Note: the PDK is modified. The flow below ran on IHP SG13G2 with a modified .lib file, in which the cells' delays, pin capacitances and power were randomly rescaled. The results are therefore not those of the original IHP SG13G2. The other PDK files (.lef, .gds, wire RC) are unchanged.

$ cat src/rtl/beat_sequencer.sv
// beat_sequencer: play/pause/stop/repeat sequencer for the lab08 audio player.
// Drives the music ROM beat index and the note generator silence flag.
//
// Ports:
//   clk        crystal clock
//   rst        asynchronous reset, active-low
//   play       switch, 1 = play / 0 = pause (asynchronous)
//   rpt        switch, repeat enable (asynchronous)
//   music      switch, song select (asynchronous)
//   ibeat      current beat index, 0..len-1
//   now_state  00 STOP, 01 PLAY, 10 PAUSE, 11 DONE
//   beat_tick  1-cycle pulse on each beat advance attempt in PLAY
//   song_done  1-cycle pulse when the last beat completes
//   silent     1 whenever now_state is not PLAY

module beat_sequencer #(
    parameter int TICK_DIV = 4194304,
    parameter int LEN0     = 512,
    parameter int LEN1     = 576,
    parameter int BW       = 12
) (
    input  logic          clk,
    input  logic          rst,
    input  logic          play,
    input  logic          rpt,
    input  logic          music,
    output logic [BW-1:0] ibeat,
    output logic [1:0]    now_state,
    output logic          beat_tick,
    output logic          song_done,
    output logic          silent
);

    // ------------------------------------------------------------------
    // Local constants
    // ------------------------------------------------------------------
    localparam int CW = (TICK_DIV > 1) ? $clog2(TICK_DIV) : 1;

    localparam logic [CW-1:0] TICK_MAX = CW'(TICK_DIV - 1);
    localparam logic [BW-1:0] LEN0_M1  = BW'(LEN0 - 1);
    localparam logic [BW-1:0] LEN1_M1  = BW'(LEN1 - 1);

    typedef enum logic [1:0] {
        ST_STOP  = 2'b00,
        ST_PLAY  = 2'b01,
        ST_PAUSE = 2'b10,
        ST_DONE  = 2'b11
    } state_e;

    // ------------------------------------------------------------------
    // Registers
    // ------------------------------------------------------------------
    state_e        state_q, state_d;
    logic [BW-1:0] ibeat_q, ibeat_d;
    logic [CW-1:0] cnt_q, cnt_d;
    logic          tick_q, tick_d;
    logic          done_q, done_d;

    // Two-stage synchronizers for the asynchronous switches
    logic          play_m_q, play_s_q;
    logic          rpt_m_q, rpt_s_q;
    logic          music_m_q, music_s_q;
    logic          music_prev_q;

    logic          music_edge;
    logic [BW-1:0] len_m1;

    // ------------------------------------------------------------------
    // Input synchronization
    // ------------------------------------------------------------------
    always_ff @(posedge clk or negedge rst) begin
        if (!rst) begin
            play_m_q     <= 1'b0;
            play_s_q     <= 1'b0;
            rpt_m_q      <= 1'b0;
            rpt_s_q      <= 1'b0;
            music_m_q    <= 1'b0;
            music_s_q    <= 1'b0;
            music_prev_q <= 1'b0;
        end else begin
            play_m_q     <= play;
            play_s_q     <= play_m_q;
            rpt_m_q      <= rpt;
            rpt_s_q      <= rpt_m_q;
            music_m_q    <= music;
            music_s_q    <= music_m_q;
            music_prev_q <= music_s_q;
        end
    end

    // Any change of the synchronized song select restarts the song
    assign music_edge = music_s_q ^ music_prev_q;

    // Index of the last beat of the selected song
    assign len_m1 = music_s_q ? LEN1_M1 : LEN0_M1;

    // ------------------------------------------------------------------
    // State and datapath registers
    // ------------------------------------------------------------------
    always_ff @(posedge clk or negedge rst) begin
        if (!rst) begin
            state_q <= ST_STOP;
            ibeat_q <= '0;
            cnt_q   <= '0;
            tick_q  <= 1'b0;
            done_q  <= 1'b0;
        end else begin
            state_q <= state_d;
            ibeat_q <= ibeat_d;
            cnt_q   <= cnt_d;
            tick_q  <= tick_d;
            done_q  <= done_d;
        end
    end

    // ------------------------------------------------------------------
    // Next-state logic
    // Priority: music restart > pause/stop request > beat action.
    // ------------------------------------------------------------------
    always_comb begin
        state_d = state_q;
        ibeat_d = ibeat_q;
        cnt_d   = cnt_q;
        tick_d  = 1'b0;
        done_d  = 1'b0;

        if (music_edge) begin
            ibeat_d = '0;
            cnt_d   = '0;
            state_d = play_s_q ? ST_PLAY : ST_STOP;
        end else begin
            unique case (state_q)
                ST_STOP: begin
                    ibeat_d = '0;
                    cnt_d   = '0;
                    if (play_s_q) begin
                        state_d = ST_PLAY;
                    end
                end

                ST_PLAY: begin
                    if (!play_s_q) begin
                        // Freeze beat and counter; a coincident tick is dropped
                        state_d = ST_PAUSE;
                    end else begin
                        if (tick_q) begin
                            if (ibeat_q >= len_m1) begin
                                done_d = 1'b1;
                                if (rpt_s_q) begin
                                    ibeat_d = '0;
                                end else begin
                                    state_d = ST_DONE;
                                end
                            end else begin
                                ibeat_d = ibeat_q + BW'(1);
                            end
                        end
                        // Registered tick: pulse lands as the counter wraps
                        if (cnt_q == TICK_MAX) begin
                            cnt_d  = '0;
                            tick_d = 1'b1;
                        end else begin
                            cnt_d = cnt_q + CW'(1);
                        end
                    end
                end

                ST_PAUSE: begin
                    // Counter keeps its value so the resumed beat is not stretched
                    if (play_s_q) begin
                        state_d = ST_PLAY;
                    end
                end

                ST_DONE: begin
                    cnt_d = '0;
                    if (!play_s_q) begin
                        state_d = ST_STOP;
                        ibeat_d = '0;
                    end else if (rpt_s_q) begin
                        state_d = ST_PLAY;
                        ibeat_d = '0;
                    end
                end

                default: begin
                    state_d = ST_STOP;
                end
            endcase
        end
    end

    // ------------------------------------------------------------------
    // Outputs
    // ------------------------------------------------------------------
    assign ibeat     = ibeat_q;
    assign now_state = state_q;
    assign beat_tick = tick_q;
    assign song_done = done_q;
    assign silent    = (state_q != ST_PLAY);

endmodule

$ cat config.mk
export PLATFORM = ihp-sg13g2
export DESIGN_NAME = beat_sequencer
export DESIGN_NICKNAME = d
export VERILOG_FILES = /design/src/rtl/beat_sequencer.sv
export SDC_FILE = /design/constraint.sdc
export NUM_CORES = 1
export LEC_CHECK = 0
export ABC_AREA = 1
export BUFFER_PORTS_ARGS = -buffer_cell sg13g2_buf_2
export CORE_UTILIZATION = 36
export CTS_CLUSTER_DIAMETER = 30
export CTS_CLUSTER_SIZE = 6
export DETAILED_ROUTE_END_ITERATION = 12
export GPL_ROUTABILITY_DRIVEN = 0
export GPL_TIMING_DRIVEN = 1
export LIB_FILES = /design/modified/sg13g2_stdcell_typ_1p20V_25C.lib
export SETUP_SLACK_MARGIN = 0.1
export SLEW_MARGIN = 5
export SYNTH_ARGS = -nofsm -noshare
export SYNTH_HDL_FRONTEND = slang
export SYNTH_SLANG_ARGS = --single-unit
$ cat constraint.sdc
create_clock -name clk -period 3.75 [get_ports clk]
set_clock_uncertainty 0.1 [all_clocks]
set_input_delay 0.75 -clock clk [delete_from_list [all_inputs] [get_ports clk]]
set_output_delay 0.75 -clock clk [all_outputs]
set_load 0.05 [all_outputs]
$ cat ihp-sg13g2_excerpts/config.mk
# From ihp-sg13g2/config.mk (excerpt)
# A value set with ?= is a default, which the design's own settings replace.
export DONT_USE_CELLS += \
sg13g2_lgcp_1 \
sg13g2_sighold \
sg13g2_slgcp_1 \
sg13g2_dfrbp_2
export IO_PLACER_V ?= Metal2
export IO_PLACER_H ?= Metal3
export CORE_MARGIN ?= 17.5
export PLACE_DENSITY ?= 0.65
export MIN_ROUTING_LAYER    ?= Metal2
export MAX_ROUTING_LAYER    ?= Metal5
$ cat ihp-sg13g2_excerpts/tech.lef
# From ihp-sg13g2/lef/sg13g2_tech.lef (excerpt)
LAYER Metal1
  TYPE ROUTING ;
  DIRECTION HORIZONTAL ;
  PITCH 0.42 ;
  WIDTH 0.16 ;
END Metal1
LAYER Metal2
  TYPE ROUTING ;
  DIRECTION VERTICAL ;
  PITCH 0.48 ;
  WIDTH 0.20 ;
END Metal2
LAYER Metal3
  TYPE ROUTING ;
  DIRECTION HORIZONTAL ;
  PITCH 0.42 ;
  WIDTH 0.20 ;
END Metal3
LAYER Metal4
  TYPE ROUTING ;
  DIRECTION VERTICAL ;
  PITCH 0.48 ;
  WIDTH 0.20 ;
END Metal4
LAYER Metal5
  TYPE ROUTING ;
  DIRECTION HORIZONTAL ;
  PITCH 0.42 ;
  WIDTH 0.20 ;
END Metal5
# From ihp-sg13g2/lef/sg13g2_stdcell.lef (excerpt)
SITE CoreSite
  CLASS CORE ;
  SIZE 0.48 BY 3.78 ;
END CoreSite
$ cat ihp-sg13g2_excerpts/setRC.tcl
# From ihp-sg13g2/setRC.tcl (excerpt)
# kohm/um and pF/um, for estimates until the routed wires are extracted.
set_layer_rc -layer Metal2 -resistance 2.53519E-03 -capacitance 1.69121E-04
set_layer_rc -layer Metal3 -resistance 1.54329E-03 -capacitance 1.82832E-04
set_layer_rc -layer Metal4 -resistance 6.31424E-04 -capacitance 1.66454E-04
set_layer_rc -layer Metal5 -resistance 6.84051E-04 -capacitance 8.57431E-05
set_wire_rc -signal -resistance 2.07259E-03 -capacitance 1.73072E-04
set_wire_rc -clock -resistance 2.48603E-03 -capacitance 1.44812E-04
$ cat ihp-sg13g2_excerpts/modified/cells.lib
/* Modified .lib (not the original IHP SG13G2 values) */
/* An excerpt, not the whole library; the values are the modified ones that the flow read. Cells:
   for some kinds of gate, the type with the most total area after synthesis of run 1. Some cells of
   the worst setup path after synthesis of run 1 are included. Some of that path's arcs have their
   delay table, with only the index points near the path's slews and loads. Further tables are
   examples, with their first few index points only. Everything else is left out. */
/* /design/modified/sg13g2_stdcell_typ_1p20V_25C.lib (modified) */
library (sg13g2_stdcell_typ_1p20V_25C) {
  delay_model : table_lookup;
  capacitive_load_unit (1,pf);
  leakage_power_unit : "1pW";
  time_unit : "1ns";
  voltage_unit : "1V";
  input_threshold_pct_fall : 50;
  input_threshold_pct_rise : 50;
  nom_voltage : 1.2;
  output_threshold_pct_fall : 50;
  output_threshold_pct_rise : 50;
  slew_lower_threshold_pct_fall : 20;
  slew_lower_threshold_pct_rise : 20;
  slew_upper_threshold_pct_fall : 80;
  slew_upper_threshold_pct_rise : 80;
  power_lut_template (POWER_7x7ds1) {
    variable_1 : input_transition_time;
    variable_2 : total_output_net_capacitance;
  }
  lu_table_template (TIMING_DELAY_7x7ds1) {
    variable_1 : input_net_transition;
    variable_2 : total_output_net_capacitance;
  }
  power_lut_template (passive_POWER_7x1ds1) {
    variable_1 : input_transition_time;
  }
  cell (sg13g2_a21o_1) {
    area : 12.7008;
    cell_leakage_power : 139.3;
    pin (X) {
      direction : "output";
      function : "((A1*A2)+B1)";
      timing () {
        related_pin : "A1";
        timing_sense : positive_unate;
        timing_type : combinational;
        cell_rise (TIMING_DELAY_7x7ds1) {
          index_1 ("0.0186, 0.0966");
          index_2 ("0.001, 0.0234, 0.039");
          values ( \
            "0.114692, 0.215073, 0.277572", \
            "0.165633, 0.266192, 0.32866" \
          );
        }
      }
    }
    pin (A1) {
      direction : "input";
      capacitance : 0.0026904;
      rise_capacitance : 0.00268288;
      fall_capacitance : 0.00269794;
    }
    pin (A2) {
      direction : "input";
      capacitance : 0.00277927;
      rise_capacitance : 0.00282288;
      fall_capacitance : 0.00273565;
    }
    pin (B1) {
      direction : "input";
      capacitance : 0.00260531;
      rise_capacitance : 0.002669;
      fall_capacitance : 0.00254164;
    }
  }
  cell (sg13g2_and2_1) {
    area : 9.072;
    cell_leakage_power : 118.345;
    pin (X) {
      direction : "output";
      function : "(A*B)";
      timing () {
        related_pin : "A";
        timing_sense : positive_unate;
        timing_type : combinational;
        cell_rise (TIMING_DELAY_7x7ds1) {
          index_1 ("0.0186, 0.0966, 0.174");
          index_2 ("0.001, 0.0234, 0.039");
          values ( \
            "0.0981203, 0.199921, 0.264602", \
            "0.145761, 0.249003, 0.313571", \
            "0.177024, 0.281489, 0.346391" \
          );
        }
      }
    }
    pin (A) {
      direction : "input";
      capacitance : 0.0020849;
      rise_capacitance : 0.00208638;
      fall_capacitance : 0.00208341;
    }
    pin (B) {
      direction : "input";
      capacitance : 0.00207962;
      rise_capacitance : 0.00212339;
      fall_capacitance : 0.00203585;
    }
  }
  cell (sg13g2_buf_1) {
    area : 7.2576;
    cell_leakage_power : 99.2853;
    pin (X) {
      direction : "output";
      function : "A";
      timing () {
        related_pin : "A";
        timing_sense : positive_unate;
        timing_type : combinational;
        cell_rise (TIMING_DELAY_7x7ds1) {
          index_1 ("0.0186, 0.0966");
          index_2 ("0.001, 0.0234");
          values ( \
            "0.05318, 0.123387", \
            "0.0887825, 0.159674" \
          );
        }
      }
    }
    pin (A) {
      direction : "input";
      capacitance : 0.00271607;
      rise_capacitance : 0.00275128;
      fall_capacitance : 0.00268086;
    }
  }
  cell (sg13g2_dfrbpq_1) {
    area : 48.9888;
    cell_leakage_power : 372.677;
    pin (Q) {
      direction : "output";
      function : "IQ";
      timing () {
        related_pin : "CLK";
        timing_sense : non_unate;
        timing_type : rising_edge;
        cell_rise (TIMING_DELAY_7x7ds1) {
          index_1 ("0.0186, 0.0966");
          index_2 ("0.039, 0.0648");
          values ( \
            "0.315198, 0.400723", \
            "0.360729, 0.445829" \
          );
        }
      }
    }
    pin (CLK) {
      direction : "input";
      capacitance : 0.0025758;
      rise_capacitance : 0.0027615;
      fall_capacitance : 0.00235916;
      internal_power () {
        rise_power (passive_POWER_7x1ds1) {
          index_1 ("0.0186, 0.0966, 0.174");
          values ( \
            "0.00839557, 0.00810198, 0.00812204" \
          );
        }
      }
    }
    pin (D) {
      direction : "input";
      capacitance : 0.00132025;
      rise_capacitance : 0.00131086;
      fall_capacitance : 0.00132964;
    }
    pin (RESET_B) {
      direction : "input";
      capacitance : 0.00473059;
      rise_capacitance : 0.00473983;
      fall_capacitance : 0.00472289;
    }
    ff (IQ,IQN) {
      clear : "RESET_B'";
      clocked_on : "CLK";
      next_state : "D";
    }
  }
  cell (sg13g2_inv_1) {
    area : 5.4432;
    cell_leakage_power : 63.0032;
    pin (Y) {
      direction : "output";
      function : "!(A)";
      timing () {
        related_pin : "A";
        timing_sense : negative_unate;
        timing_type : combinational;
        cell_fall (TIMING_DELAY_7x7ds1) {
          index_1 ("0.174, 0.3294");
          index_2 ("0.0648, 0.108");
          values ( \
            "0.397583, 0.5477", \
            "0.515992, 0.685015" \
          );
        }
      }
    }
    pin (A) {
      direction : "input";
      capacitance : 0.00309685;
      rise_capacitance : 0.00315274;
      fall_capacitance : 0.00304097;
    }
  }
  cell (sg13g2_inv_2) {
    area : 7.2576;
    pin (Y) {
      direction : "output";
      function : "!(A)";
      timing () {
        related_pin : "A";
        timing_sense : negative_unate;
        timing_type : combinational;
        cell_fall (TIMING_DELAY_7x7ds1) {
          index_1 ("0.0966, 0.174, 0.3294, 0.6408");
          index_2 ("0.001, 0.0468");
          values ( \
            "0.0523537, 0.179391", \
            "0.0657322, 0.231321", \
            "0.0825172, 0.30887", \
            "0.105258, 0.423473" \
          );
        }
      }
    }
    pin (A) {
      direction : "input";
      capacitance : 0.00612887;
      rise_capacitance : 0.00623851;
      fall_capacitance : 0.00601922;
    }
  }
  cell (sg13g2_nand2_1) {
    area : 7.2576;
    cell_leakage_power : 53.6221;
    pin (Y) {
      direction : "output";
      function : "!(A*B)";
      timing () {
        related_pin : "A";
        timing_sense : negative_unate;
        timing_type : combinational;
        cell_rise (TIMING_DELAY_7x7ds1) {
          index_1 ("0.0186, 0.0966");
          index_2 ("0.001, 0.0234, 0.039");
          values ( \
            "0.0190831, 0.0729627, 0.109281", \
            "0.0367127, 0.108791, 0.146404" \
          );
        }
      }
      internal_power () {
        related_pin : "B";
        rise_power (POWER_7x7ds1) {
          index_1 ("0.0186, 0.0966, 0.174");
          index_2 ("0.001, 0.0234, 0.039");
          values ( \
            "0.00191815, 0.00206323, 0.00203896", \
            "0.00176814, 0.00192937, 0.00193448", \
            "0.00188254, 0.00186873, 0.00190522" \
          );
        }
      }
    }
    pin (A) {
      direction : "input";
      capacitance : 0.00242418;
      rise_capacitance : 0.00245922;
      fall_capacitance : 0.00238914;
    }
    pin (B) {
      direction : "input";
      capacitance : 0.00250162;
      rise_capacitance : 0.00260067;
      fall_capacitance : 0.00240257;
    }
  }
  cell (sg13g2_nor2_1) {
    area : 7.2576;
    pin (Y) {
      direction : "output";
      function : "!(A+B)";
      timing () {
        related_pin : "B";
        timing_sense : negative_unate;
        timing_type : combinational;
        cell_rise (TIMING_DELAY_7x7ds1) {
          index_1 ("0.0186, 0.0966, 0.174");
          index_2 ("0.001, 0.0234");
          values ( \
            "0.0439502, 0.208176", \
            "0.0723147, 0.251953", \
            "0.087636, 0.293197" \
          );
        }
      }
    }
    pin (A) {
      direction : "input";
      capacitance : 0.00352719;
      rise_capacitance : 0.00349413;
      fall_capacitance : 0.00356025;
    }
    pin (B) {
      direction : "input";
      capacitance : 0.00338611;
      rise_capacitance : 0.00347161;
      fall_capacitance : 0.00330059;
    }
  }
  cell (sg13g2_nor2_2) {
    area : 10.8864;
    cell_leakage_power : 137.665;
    pin (Y) {
      direction : "output";
      function : "!(A+B)";
    }
    pin (A) {
      direction : "input";
      capacitance : 0.00673185;
      rise_capacitance : 0.00667882;
      fall_capacitance : 0.00678489;
    }
    pin (B) {
      direction : "input";
      capacitance : 0.00650101;
      rise_capacitance : 0.0066713;
      fall_capacitance : 0.00633071;
    }
  }
  cell (sg13g2_o21ai_1) {
    area : 9.072;
    cell_leakage_power : 98.7792;
    pin (Y) {
      direction : "output";
      function : "!((A1+A2)*B1)";
      timing () {
        related_pin : "A1";
        timing_sense : negative_unate;
        timing_type : combinational;
        cell_rise (TIMING_DELAY_7x7ds1) {
          index_1 ("0.0186, 0.0966, 0.174");
          index_2 ("0.001, 0.0234");
          values ( \
            "0.0828835, 0.277297", \
            "0.118232, 0.31748", \
            "0.141216, 0.351869" \
          );
        }
      }
      internal_power () {
        related_pin : "B1";
        rise_power (POWER_7x7ds1) {
          index_1 ("0.0186, 0.0966");
          index_2 ("0.001, 0.0234, 0.039");
          values ( \
            "0.0019678, 0.00256453, 0.00255567", \
            "0.00178959, 0.00229028, 0.00233556" \
          );
        }
      }
    }
    pin (A1) {
      direction : "input";
      capacitance : 0.0028321;
      rise_capacitance : 0.00290991;
      fall_capacitance : 0.00275429;
    }
    pin (A2) {
      direction : "input";
      capacitance : 0.0028061;
      rise_capacitance : 0.00296313;
      fall_capacitance : 0.00264907;
    }
    pin (B1) {
      direction : "input";
      capacitance : 0.00269609;
      rise_capacitance : 0.00277168;
      fall_capacitance : 0.0026205;
    }
  }
  cell (sg13g2_xnor2_1) {
    area : 14.5152;
    cell_leakage_power : 264.883;
    pin (Y) {
      direction : "output";
      function : "!(A^B)";
      timing () {
        related_pin : "A";
        timing_sense : non_unate;
        timing_type : combinational;
        cell_rise (TIMING_DELAY_7x7ds1) {
          index_1 ("0.0186, 0.0966");
          index_2 ("0.001, 0.0234");
          values ( \
            "0.0815942, 0.279622", \
            "0.122907, 0.327875" \
          );
        }
      }
    }
    pin (A) {
      direction : "input";
      capacitance : 0.0053407;
      rise_capacitance : 0.00537223;
      fall_capacitance : 0.00530917;
    }
    pin (B) {
      direction : "input";
      capacitance : 0.00483389;
      rise_capacitance : 0.00485413;
      fall_capacitance : 0.00481366;
    }
  }
}
The following results are with the modified .lib, not the original.
; After elaboration in Yosys (flattened, before gate mapping)
; Index checks and enable logic that the tools add are counted.
[classes]
n_eq_ne = 12
muxes = 31
n_reduce_logical = 8
n_bitwise = 1
order_cmp = 1
add_sub_neg = 2
[op_table]
columns = op, count
row1 = 12-bit two-way mux, 6
row2 = 22-bit two-way mux, 3
row3 = 22-bit case mux with 2 select lines, 1
row4 = 12-bit case mux with 3 select lines, 1
row5 = "22-bit by 1-bit adder with 22-bit output, second input constant", 1
row6 = "22-bit equality test, second input constant", 1
row7 = 2-bit two-way mux, 8
row8 = "4-bit != test, second input constant", 4
row9 = "12-bit by 1-bit adder with 12-bit output, second input constant", 1
row10 = 12-bit by 10-bit greater-or-equal comparator with 1-bit output, 1
row11 = 1-bit two-way mux, 10
row12 = 10-bit two-way mux, 1
row13 = "3-bit != test, second input constant", 2
row14 = 2-bit case mux with 3 select lines, 1
row15 = 5-bit AND reduction, 1
row16 = "2-bit equality test, second input constant", 2
row17 = 4-bit nonzero test, 1
row18 = 2-bit OR reduction, 2
row19 = "3-bit by 1-bit != test with 1-bit output, second input constant", 1
row20 = 3-bit AND reduction, 1
row21 = 3-bit nonzero test, 1
row22 = "2-bit by 1-bit equality test with 1-bit output, second input constant", 1
row23 = 2-bit logical NOT, 1
row24 = "2-bit by 1-bit != test with 1-bit output, second input constant", 1
row25 = 2 further kinds, 2
[totals]
elab_cells = 67
in_bits = 5
out_inout_bits = 17
regBits = 45

; Longest topological paths before layout
; Gate-level depths: netlist of run 1.
[logic_depth]
word_depth = 7
ltp_mapped = 18
ltp_nobuf = 18

; Worst setup path before layout of run 1
; No wires, ideal clock.
[synth_path]
kind = register to output
startpoint = register state_q[0], in the netlist now_state[0]
endpoint = output silent
n_path_buf = 0
t_arrival_ps = 1129
stages_incl_launch_ff = 4
slack_ps = 1771
required_time_ps = 2900
path_cell_list = dfrbpq_1 > inv_2 > nor2_1 > inv_1
[synth_between]
elab_chain_cells = 1
[synth_lines]
columns = item, line
row1 = "start, declared", 53  ; state_e state_q, state_d;
row2 = "start signal, assigned", 108  ; state_q <= state_d;
row3 = 2-bit by 1-bit != test with 1-bit output, 200  ; assign silent = (state_q != ST_PLAY);
row4 = "end, declared", 31  ; output logic silent
; Every way passes these cells.

; Final worst setup path of run 1
; Ends and elaborated chain as after synthesis.

; The excerpt's cells in the synthesized netlist of run 1
[synth_cell_usage]
columns = cell, count, total_area_um2
row1 = dfrbpq_1, 45, 2204.5
row2 = nand2_1, 78, 566.1
row3 = o21ai_1, 43, 390.1
row4 = inv_1, 55, 299.4
row5 = a21o_1, 7, 88.9
row6 = nor2_2, 5, 54.4
row7 = nor2_1, 7, 50.8
row8 = buf_1, 6, 43.5
row9 = inv_2, 3, 21.8
row10 = xnor2_1, 1, 14.5
row11 = and2_1, 1, 9.1
row12 = types not in the excerpt (13), 77, 745.7
row13 = all cells, 328, 4488.8

; Worst setup path after synthesis of run 1, arc by arc
; No wires, ideal clock.
[synth_path_start]
kind = register to output
launch_clk_at_ns = 0.0000
[synth_arcs]
columns = cell, arc, edge_in_out, input_transition_ns, load_cap_pF, cell_delay_ns
row1 = dfrbpq_1, CLK to Q, rise to rise, 0.0000, 0.0587, 0.3697
row2 = inv_2, A to Y, rise to fall, 0.2910, 0.0110, 0.1243
row3 = nor2_1, B to Y, fall to rise, 0.0960, 0.0162, 0.1939
row4 = inv_1, A to Y, rise to fall, 0.2102, 0.0693, 0.4412
[synth_capture]
t_arrival_ns = 1.1291
required_time_ns = 2.9000
slack_ns = 1.7709

The following results are with the modified .lib, not the original.
==> results of run 1 <==
==> path summary, 6_finish.rpt <==
| check | start | slack [ns] | to | depth (start not counted) |
|---|---|---|---|---|
| setup reg to reg | now_state[0]$_DFFE_PN0P_ | 1.63 | ibeat[1]$_DFFE_PN0P_ | 11 |
| hold / removal | play_m_q$_DFF_PN0_ | 0.13 | play_s_q$_DFF_PN0_ | 0 |
| min in group asynchronous | rst | 0.65 | cnt_q[7]$_DFFE_PN0P_ | 1 |
| max in group asynchronous | rst | 2.12 | cnt_q[15]$_DFFE_PN0P_ | 4 |
| setup / recovery | now_state[0]$_DFFE_PN0P_ | 1.49 | silent | 4 |
| hold reg to reg | play_m_q$_DFF_PN0_ | 0.13 | play_s_q$_DFF_PN0_ | 0 |
==> cell type report <==
class,instances,area [um2]
sequential,45,2200
timing repair buffer,37,307
multi-input combinational,216,1890
clock buffer,12,152
fill,787,7330
inverter,59,332
==> power by group through the flow <==
stage / Combinational [uW] / Clock, uW / Sequential [uW]
global route: 84.7 / 205 / 516
detailed placement: 76.3 / 0 / 521
CTS: 76.1 / 185 / 514
global placement: 75.8 / 0 / 521
finish: 75.9 / 177 / 514
floorplan: 44.3 / 0 / 526
==> cells by family (layout without fill, tap and decap cells) <==
family | Yosys count | count (layout) | synth area share, %
AOI/OAI and AO/OA | 58 | 58 | 12.3
buffers and inverters | 67 | 108 | 8.89
DFF | 45 | 45 | 49.1
xor gates and xnor gates | 1 | 1 | 0.323
and+or+nand+nor | 157 | 157 | 29.3
==> per-stage QoR <==
stage | utilization [%] | hold WS [ns] | std cells
after floorplan | - | 0.119 | 328
after global placement | 38.7 | 0.120 | 357
after detailed placement | 38.7 | 0.120 | 357
after CTS | 40.0 | 0.135 | 369
after global routing | 40.0 | 0.140 | 369
final | 40.0 | 0.134 | 369
==> routing by layer <==
| metal | track usage (%) | routed length [um] |
|---|---|---|
| Metal2 | 12.0 | 3780 |
| Metal5 | 0 | 0 |
| Metal4 | 0 | 178 |
| Metal3 | 8.44 | 3440 |
==> layout by cell type, fill, tap and decap left out, drive strengths merged, types with 7 or more instances in the layout <==
master  netlist  routed
a21o          7       7
a21oi         7       7
buf           8      49
dfrbpq       45      45
inv          59      59
nand2        82      82
nand2b       10      10
nand3        29      29
nand4        11      11
nor2         12      12
nor2b         7       7
o21ai        43      43
==> Yosys cell counts (5+ instances only) <==
cell | number | area (um2)
sg13g2_o21ai_1 | 43 | 390
sg13g2_a21o_1 | 7 | 88.9
sg13g2_nand2b_1 | 10 | 90.7
sg13g2_nor2b_1 | 5 | 45.4
sg13g2_a21oi_1 | 7 | 63.5
sg13g2_nand4_1 | 11 | 120
sg13g2_nand3_1 | 29 | 263
sg13g2_nor2_1 | 7 | 50.8
sg13g2_nand2_1 | 78 | 566
sg13g2_inv_1 | 55 | 299
sg13g2_dfrbpq_1 | 45 | 2200
sg13g2_nor2_2 | 5 | 54.4
sg13g2_buf_1 | 6 | 43.5
==> critical path: stages (launching register included) <==
cell	delay (ns)
sg13g2_dfrbpq_1	0.24
sg13g2_inv_2	0.08
sg13g2_nor2_1	0.23
sg13g2_inv_1	0.37
sg13g2_buf_2	0.23
==> sequential cells by signal, indices dropped and copies added (netlist names) <==
name          flops
play_m_q          1
ibeat            12
now_state         2
music_m_q         1
song_done         1
rpt_s_q           1
music_s_q         1
music_prev_q      1
beat_tick         1
cnt_q            22
rpt_m_q           1
play_s_q          1
==> impl_metrics.env, run 1 <==
export IMPL_drt_pass1_iterations=4
export IMPL_portBuffers=21
export IMPL_layout_setup_ws_ns=1.49
export IMPL_die_w_um=147
export IMPL_worst_setup_hold_path_clk_slew_ns=0.04
export IMPL_power_report_internal_total_uw=602
export IMPL_yosys_cell_types_count=24
export IMPL_final_layout_size_suffix_gt1_share_pct=12.2
export IMPL_ir_drop_mv=1.73
export IMPL_worst_setup_path_type="reg -> out"
export IMPL_finalWirelength_um=7400
export IMPL_detail_routed_net_length_per_standard_cell_um=20.1
export IMPL_synth_area_per_cell_um2=13.7
export IMPL_antenna_violating_nets_post_route=0
export IMPL_num_vias=2168
export IMPL_maxCapViolCount=0
export IMPL_synthesized_netlist_net_count=333
export IMPL_finalMaxSlewViolations=0
export IMPL_crit_required_ns=2.90
export IMPL_remaining_drc_errors=0
export IMPL_unrepaired_setup_endpoints_after_global_routing="false"
export IMPL_timing_hold_worst_class="reg -> reg"
export IMPL_fin_crit_sh_pct=60.3
export IMPL_synth_warnings=1
export IMPL_die_area_mm2=0.0215
export IMPL_tap_cells=0
export IMPL_initial_utilization_pct=36.8
export IMPL_clock_power_share_pct=23.1
export IMPL_nets=373
export IMPL_final_hold_violation_count=0
export IMPL_placed_cell_area_mm2=0.00473
export IMPL_status="completed"
export IMPL_core_mm2=0.0122
export IMPL_synth_ff_type="sg13g2_dfrbpq_1"
export IMPL_switchingPower_uw=165
export IMPL_maxSlewHeadroom_pct=86.6
export IMPL_floorplan_die_height_um=147
export IMPL_grt_start_max_net_pins=9
export IMPL_postCtsSetupRepairBufs=0
export IMPL_clk_path_buf_depth=2
export IMPL_drt_vias_per_instance=5.88
export IMPL_layout_area_overhead_vs_synth_pct=8.73
export IMPL_cts_tree="done"
export IMPL_clock_sink_count=45
export IMPL_clock_latency_ns=0.26
export IMPL_layout_cell_area_non_filler_mm2=0.00488
export IMPL_max_freq_mhz=442
export IMPL_floorplan_rows=29
export IMPL_timing_setup_tns_ns=0
export IMPL_critPathMaxFanout=8
export IMPL_power_total_uw=767
export IMPL_yosys_reg_bits=45
export IMPL_synth_yosys_seq_area_share_pct=49.1
export IMPL_grt_usage_pct=5.01
export IMPL_power_frac_seq_pct=67.1
export IMPL_setup_violations_final=0
export IMPL_diode_count=0
export IMPL_numCtsBuffers=9
export IMPL_leftover_overflow_at_the_end_of_global_routing=0
export IMPL_number_of_max_fanout_violations_in_the_final_report=0
export IMPL_arrival_ns=1.41
export IMPL_detailedRoute_firstIterationViolations=112
export IMPL_total_power_density_per_cell_area_mw_per_mm2=157
export IMPL_post_synth_instance_area_mm2=0.00449
export IMPL_leakagePower_uw=0.537
export IMPL_cts_hold_repair_buffers=0
export IMPL_grt_antenna_before_repair=0
export IMPL_fin_crit_ns=2.26
export IMPL_grt_pass1_vias=2163
export IMPL_tightest_slew_ns=0.335
export IMPL_relative_contribution_of_combinational_cells_to_total_power_pct=9.9
export IMPL_post_place_ws_ns=1.66
export IMPL_clock_tree_root_cell="sg13g2_buf_4"
export IMPL_grt_pass1_wl_um=12500
export IMPL_cts_h_tree_depth=3
export IMPL_cts_repair_resized=0
export IMPL_hpwl_dp_um=5560
export IMPL_synthesis_instances=328
export IMPL_crit_path_start_kind="flip-flop"
export IMPL_worst_setup_path_end_kind="output port"
export IMPL_boundaryPins=22
export IMPL_power_share_switching_pct=21.5
Power figures use the tool's default switching activity.
==> run 2, diff against run 1 <==
--- a/config.mk
+++ b/config.mk
@@ -5,7 +5,7 @@
 export SDC_FILE = /design/constraint.sdc
 export NUM_CORES = 1
 export LEC_CHECK = 0
-export ABC_AREA = 1
+export ABC_AREA = 0
 export BUFFER_PORTS_ARGS = -buffer_cell sg13g2_buf_2
 export CORE_UTILIZATION = 36
 export CTS_CLUSTER_DIAMETER = 30
==> constraint.sdc (replaced) <==
create_clock -name clk -period 2.2 [get_ports clk]
set_clock_uncertainty 0.1 [all_clocks]
set_input_delay 0.44 -clock clk [delete_from_list [all_inputs] [get_ports clk]]
set_output_delay 0.44 -clock clk [all_outputs]
set_load 0.05 [all_outputs]
The following results are with the modified .lib, not the original.
==> run 2 against run 1 <==
Synthesized area grew 4.7%. Global-route usage grew 0.52 points. Via count grew 11%. Utilization grew 0.90 points. Sequential cell count is the same. Critical path depth grew 1. Critical endpoint is now ibeat[4]$_DFFE_PN0P_. Register-to-register slack lost 1.3 ns. Routed wire length grew 17%. Count of clock-buffer cells in the layout is the same. Clock power grew 74%. Combinational power grew 34%.
==> impl_metrics.env, run 2 <==
export IMPL_status="completed"
export IMPL_clock_power_share_pct=24.5
export IMPL_cts_h_tree_depth=3
export IMPL_crit_path_start_kind="flip-flop"
export IMPL_synth_common_cells="sg13g2_dfrbpq_1, sg13g2_o21ai_1, sg13g2_nor2_1"
export IMPL_num_vias=2403
export IMPL_gr_usage_metal3_pct=8.95
export IMPL_number_of_max_fanout_violations_in_the_final_report=0
export IMPL_total_power_density_per_cell_area_mw_per_mm2=247
export IMPL_floorplan_die_height_um=149
export IMPL_synth_warnings=1
export IMPL_layout_area_overhead_vs_synth_pct=8.49
export IMPL_synth_ff_type="sg13g2_dfrbpq_1"
export IMPL_final_layout_size_suffix_gt1_share_pct=11.2
export IMPL_grt_antenna_before_repair=0
export IMPL_finalWirelength_um=8690
export IMPL_detailedRoute_firstIterationViolations=183
export IMPL_cts_hold_repair_buffers=0
export IMPL_die_area_mm2=0.0223
export IMPL_power_frac_seq_pct=67.5
export IMPL_clock_tree_root_cell="sg13g2_buf_4"
export IMPL_yosys_reg_bits=45
export IMPL_ir_drop_mv=2.35
export IMPL_critPathMaxFanout=7
export IMPL_metal3_length_um=3890
export IMPL_cts_tree="done"
export IMPL_max_freq_mhz=527
export IMPL_synth_area_per_cell_um2=15.2
export IMPL_detail_routed_net_length_per_standard_cell_um=24.3
export IMPL_global_route_peak_usage_layer="Metal2"
export IMPL_synthesis_instances=309
export IMPL_synth_top_area_share_pct=46.9
export IMPL_diode_count=0
export IMPL_maxCapViolCount=0
export IMPL_setup_violations_final=0
export IMPL_relative_contribution_of_combinational_cells_to_total_power_pct=8.1
export IMPL_initial_utilization_pct=37.7
export IMPL_metal2Wirelength_um=4570
export IMPL_layout_cell_area_non_filler_mm2=0.00510
export IMPL_die_w_um=149
export IMPL_clock_sink_count=45
export IMPL_clock_latency_ns=0.26
export IMPL_finalMaxSlewViolations=0
export IMPL_antenna_violating_nets_post_route=0
export IMPL_clk_path_buf_depth=2
export IMPL_yosys_cell_types_count=31
export IMPL_grt_pass1_wl_um=14200
export IMPL_floorplan_rows=29
export IMPL_crit_required_ns=2.20
export IMPL_leakagePower_uw=0.544
export IMPL_post_place_ws_ns=0.288
export IMPL_final_common_cell="sg13g2_dfrbpq_1"
export IMPL_leftover_overflow_at_the_end_of_global_routing=0
export IMPL_remaining_drc_errors=0
export IMPL_placed_cell_area_mm2=0.00493
export IMPL_maxSlewHeadroom_pct=83.5
export IMPL_worst_setup_path_type="reg -> reg"
export IMPL_power_report_internal_total_uw=997
export IMPL_numCtsBuffers=9
export IMPL_tightest_slew_ns=0.414
export IMPL_switchingPower_uw=262
export IMPL_post_synth_instance_area_mm2=0.00470
export IMPL_final_hold_violation_count=0
export IMPL_nets=361
export IMPL_timing_setup_tns_ns=0
export IMPL_fin_crit_ns=1.90
export IMPL_core_mm2=0.0125
export IMPL_gr_usage_metal4_pct=0
export IMPL_hpwl_dp_um=6490
export IMPL_synth_yosys_seq_area_share_pct=46.9
export IMPL_largest_register="cnt_q"
export IMPL_grt_pass1_vias=2345
export IMPL_use_metal2_pct=13.7
export IMPL_timing_hold_worst_class="reg -> reg"
export IMPL_synth_area_leader_cell="sg13g2_dfrbpq_1"
export IMPL_tap_cells=0
export IMPL_unrepaired_setup_endpoints_after_global_routing="false"
export IMPL_fin_crit_sh_pct=86.2
export IMPL_most_frequent_cells_in_the_layout="sg13g2_dfrbpq_1, sg13g2_o21ai_1, sg13g2_buf_1"
export IMPL_grt_start_max_net_pins=9
export IMPL_utilization_pct=40.9
export IMPL_layout_setup_ws_ns=0.303
export IMPL_arrival_ns=1.90
export IMPL_postCtsSetupRepairBufs=0
export IMPL_worst_setup_path_end_kind="flip-flop"
export IMPL_route_metal4_wl_um=187
export IMPL_largest_register_ff_count=22
export IMPL_worst_setup_hold_path_clk_slew_ns=0.06
export IMPL_boundaryPins=22
export IMPL_yosys_cell_count_top_type="sg13g2_dfrbpq_1"
export IMPL_power_share_switching_pct=20.8
export IMPL_drt_vias_per_instance=6.73
export IMPL_drt_pass1_iterations=4
export IMPL_grt_usage_pct=5.53
export IMPL_synthesized_netlist_net_count=314
export IMPL_cts_repair_resized=0
export IMPL_synthTopCellsByArea="sg13g2_dfrbpq_1, sg13g2_o21ai_1, sg13g2_a21oi_1"
export IMPL_portBuffers=21
export IMPL_hold_ws_ns=0.132
## run 2: changes by cell type in the layout (fill, tap and decap cells not counted), sizes merged, moves of 8 or more
cell	change
nand2	-61
inv	-39
a21oi	+20
buf	+15
nor2	+15
nor4	+11
and2	+8
nor3	+8
## run 2: path summary, 6_finish.rpt
path	cells past startpoint	endpoint	from	slack, ns
min in group asynchronous	1	cnt_q[9]$_DFFE_PN0P_	rst	0.34
worst min-delay path	0	music_s_q$_DFF_PN0_	music_m_q$_DFF_PN0_	0.13
max in group asynchronous	3	rpt_s_q$_DFF_PN0_	rst	1.08
worst max register to register	5	ibeat[4]$_DFFE_PN0P_	music_s_q$_DFF_PN0_	0.30
worst max-delay path	5	ibeat[4]$_DFFE_PN0P_	music_s_q$_DFF_PN0_	0.30
worst min register to register	0	music_s_q$_DFF_PN0_	music_m_q$_DFF_PN0_	0.13
## run 2: cell type report
type | instances | area (um2)
Multi-Input combinational cell | 228 | 2210
Sequential cell | 45 | 2200
Clock buffer | 12 | 152
Timing Repair Buffer | 52 | 419
Fill cell | 791 | 7370
Inverter | 20 | 109
## run 2: power by group through the flow
stage	Combinational [uW]	Clock (uW)	Sequential [uW]
after global placement	99.8	0	861
after CTS	101	322	849
after global routing	113	354	849
final	102	308	850
after detailed placement	101	0	861
after floorplan	60.1	0	863
## run 2: critical path: stages (launching register included)
cell and delay (ns):
sg13g2_dfrbpq_1 0.31, sg13g2_nor2b_1 0.20, sg13g2_a21oi_2 0.21, sg13g2_or4_1 0.49, sg13g2_or4_2 0.38, sg13g2_o21ai_1 0.06
## run 2: logic make-up (layout without fill, tap and decap cells)
logic type | after synthesis | after routing | synth area share, %
buffers and inverters | 36 | 84 | 5.98
flip-flops | 45 | 45 | 46.9
AO/OA/AOI/OAI | 85 | 85 | 17.8
XOR/XNOR | 2 | 2 | 0.618
AND/OR/NAND/NOR | 141 | 141 | 28.6
## run 2: through the flow
stage	cells	power, uW
2_1_floorplan	309	924
3_3_place_gp	343	961
3_5_place_dp	343	962
4_1_cts	355	1270
5_1_grt	357	1320
6_report	357	1260
## run 2: routing by layer
| layer | vias up | part of all wire, % |
|---|---|---|
| Metal2 | 1100 | 53 |
| Metal4 | 3 | 2.2 |
| Metal3 | 47 | 45 |
| Metal1 | 1253 | - |
| Metal5 | - | 0.45 |
==> run 3, diff against run 2 <==
==> constraint.sdc (replaced) <==
create_clock -name clk -period 2.5 [get_ports clk]
set_clock_uncertainty 0.1 [all_clocks]
set_input_delay 0.5 -clock clk [delete_from_list [all_inputs] [get_ports clk]]
set_output_delay 0.5 -clock clk [all_outputs]
set_load 0.05 [all_outputs]
The following results are with the modified .lib, not the original.
==> run 3 against run 2 <==
Worst hold slack improved by 0.0027 ns. Sequential share of layout area rose by 0.33 points. Combinational power fell by 12%. Critical path depth did not move. Global-route usage rose by 0.15 points. Cell count fell by 1.4%. Largest cell class unchanged. Routed wire length rose by 0.91%.
==> impl_metrics.env, run 3 (synthesized netlist as in run 2, its figures left out) <==
export IMPL_largest_register="cnt_q"
export IMPL_worst_setup_path_end_kind="flip-flop"
export IMPL_most_frequent_cells_in_the_layout="sg13g2_dfrbpq_1, sg13g2_o21ai_1, sg13g2_buf_1"
export IMPL_fin_crit_ns=2.17
export IMPL_critPathMaxFanout=8
export IMPL_layout_area_overhead_vs_synth_pct=7.68
export IMPL_timing_setup_tns_ns=0
export IMPL_grt_pass1_vias=2451
export IMPL_worst_setup_path_type="reg -> reg"
export IMPL_diode_count=0
export IMPL_cts_tree="done"
export IMPL_crit_required_ns=2.51
export IMPL_drt_vias_per_instance=6.78
export IMPL_largest_register_ff_count=22
export IMPL_die_area_mm2=0.0223
export IMPL_core_mm2=0.0125
export IMPL_worst_setup_hold_path_clk_slew_ns=0.05
export IMPL_final_layout_size_suffix_gt1_share_pct=11.1
export IMPL_fin_crit_sh_pct=86.9
export IMPL_unrepaired_setup_endpoints_after_global_routing="false"
export IMPL_portBuffers=21
export IMPL_tightest_slew_ns=0.549
export IMPL_clock_latency_ns=0.27
export IMPL_tap_cells=0
export IMPL_floorplan_rows=29
export IMPL_numCtsBuffers=9
export IMPL_clock_sink_count=45
export IMPL_finalMaxSlewViolations=0
export IMPL_finalWirelength_um=8770
export IMPL_initial_utilization_pct=37.7
export IMPL_crit_path_start_kind="flip-flop"
export IMPL_grt_antenna_before_repair=0
export IMPL_drt_pass1_iterations=4
export IMPL_antenna_violating_nets_post_route=0
export IMPL_ir_drop_mv=3.53
export IMPL_leakagePower_uw=0.546
export IMPL_grt_pass1_wl_um=14600
export IMPL_clk_path_buf_depth=2
export IMPL_clock_tree_root_cell="sg13g2_buf_4"
export IMPL_final_common_cell="sg13g2_dfrbpq_1"
export IMPL_arrival_ns=2.19
export IMPL_maxCapViolCount=0
export IMPL_maxSlewHeadroom_pct=78.1
export IMPL_die_w_um=149
export IMPL_max_freq_mhz=460
export IMPL_hpwl_dp_um=6480
export IMPL_cts_h_tree_depth=3
export IMPL_cts_repair_resized=0
export IMPL_final_hold_violation_count=0
export IMPL_total_power_density_per_cell_area_mw_per_mm2=219
export IMPL_setup_violations_final=0
export IMPL_nets=356
export IMPL_boundaryPins=22
export IMPL_detail_routed_net_length_per_standard_cell_um=24.9
export IMPL_grt_usage_pct=5.67
export IMPL_number_of_max_fanout_violations_in_the_final_report=0
export IMPL_cts_hold_repair_buffers=0
export IMPL_grt_start_max_net_pins=9
export IMPL_timing_hold_worst_class="reg -> reg"
export IMPL_remaining_drc_errors=0
export IMPL_hold_ws_ns=0.135
export IMPL_postCtsSetupRepairBufs=0
export IMPL_num_vias=2388
export IMPL_leftover_overflow_at_the_end_of_global_routing=0
export IMPL_detailedRoute_firstIterationViolations=141
export IMPL_floorplan_die_height_um=149
export IMPL_ff2ff_setup_slack_ns=0.33
export IMPL_status="completed"
## run 3: changes by cell type in the layout (fill, tap and decap cells not counted), sizes merged
| cell | delta |
|---|---|
| buf | -5 |
## run 3: per-stage QoR
stage / total power, uW / instances / instance area [um2] / setup WS, ns / utilization, %
floorplan: 813 / 309 / 4700 / 0.436 / -
global placement: 846 / 340 / 4910 / 0.491 / 39.4
detailed placement: 847 / 340 / 4910 / 0.390 / 39.4
CTS: 1120 / 352 / 5060 / 0.386 / 40.6
global route: 1160 / 352 / 5060 / 0.177 / 40.6
finish: 1110 / 352 / 5060 / 0.326 / 40.6
## run 3: worst paths after layout
check                                      from  depth (start not counted)              endpoint
min in group asynchronous                   rst                          1  cnt_q[7]$_DFFE_PN0P_
hold reg to reg              play_m_q$_DFF_PN0_                          0    play_s_q$_DFF_PN0_
max in group asynchronous                   rst                          3  cnt_q[9]$_DFFE_PN0P_
setup reg to reg           ibeat[1]$_DFFE_PN0P_                          5  ibeat[7]$_DFFE_PN0P_
setup / recovery           ibeat[1]$_DFFE_PN0P_                          5  ibeat[7]$_DFFE_PN0P_
hold / removal               play_m_q$_DFF_PN0_                          0    play_s_q$_DFF_PN0_
## run 3: critical path, cell delays in order, from the launching register on
cell             delay (ns)
sg13g2_dfrbpq_1        0.31
sg13g2_nand4_1         0.36
sg13g2_nor4_2          0.48
sg13g2_or4_1           0.46
sg13g2_a221oi_1        0.19
sg13g2_o21ai_1         0.13
## run 3: layer usage
layer	vias up	global-route usage (%)	wire, um
Metal5	-	0	0
Metal4	0	0	247
Metal3	61	9.29	4110
Metal2	1086	13.9	4410
Metal1	1241	-	-
## run 3: cell type report
type                            count  area [um2]
Timing Repair Buffer               47         381
Clock buffer                       12         152
Sequential cell                    45        2200
Fill cell                         798        7410
Multi-Input combinational cell    228        2210
Inverter                           20         109
## run 3: power by group
group / internal, uW / switching, uW
sequential: 741 / 6.83
combinational: 25.7 / 63.9
clock: 110 / 160
total: 877 / 230
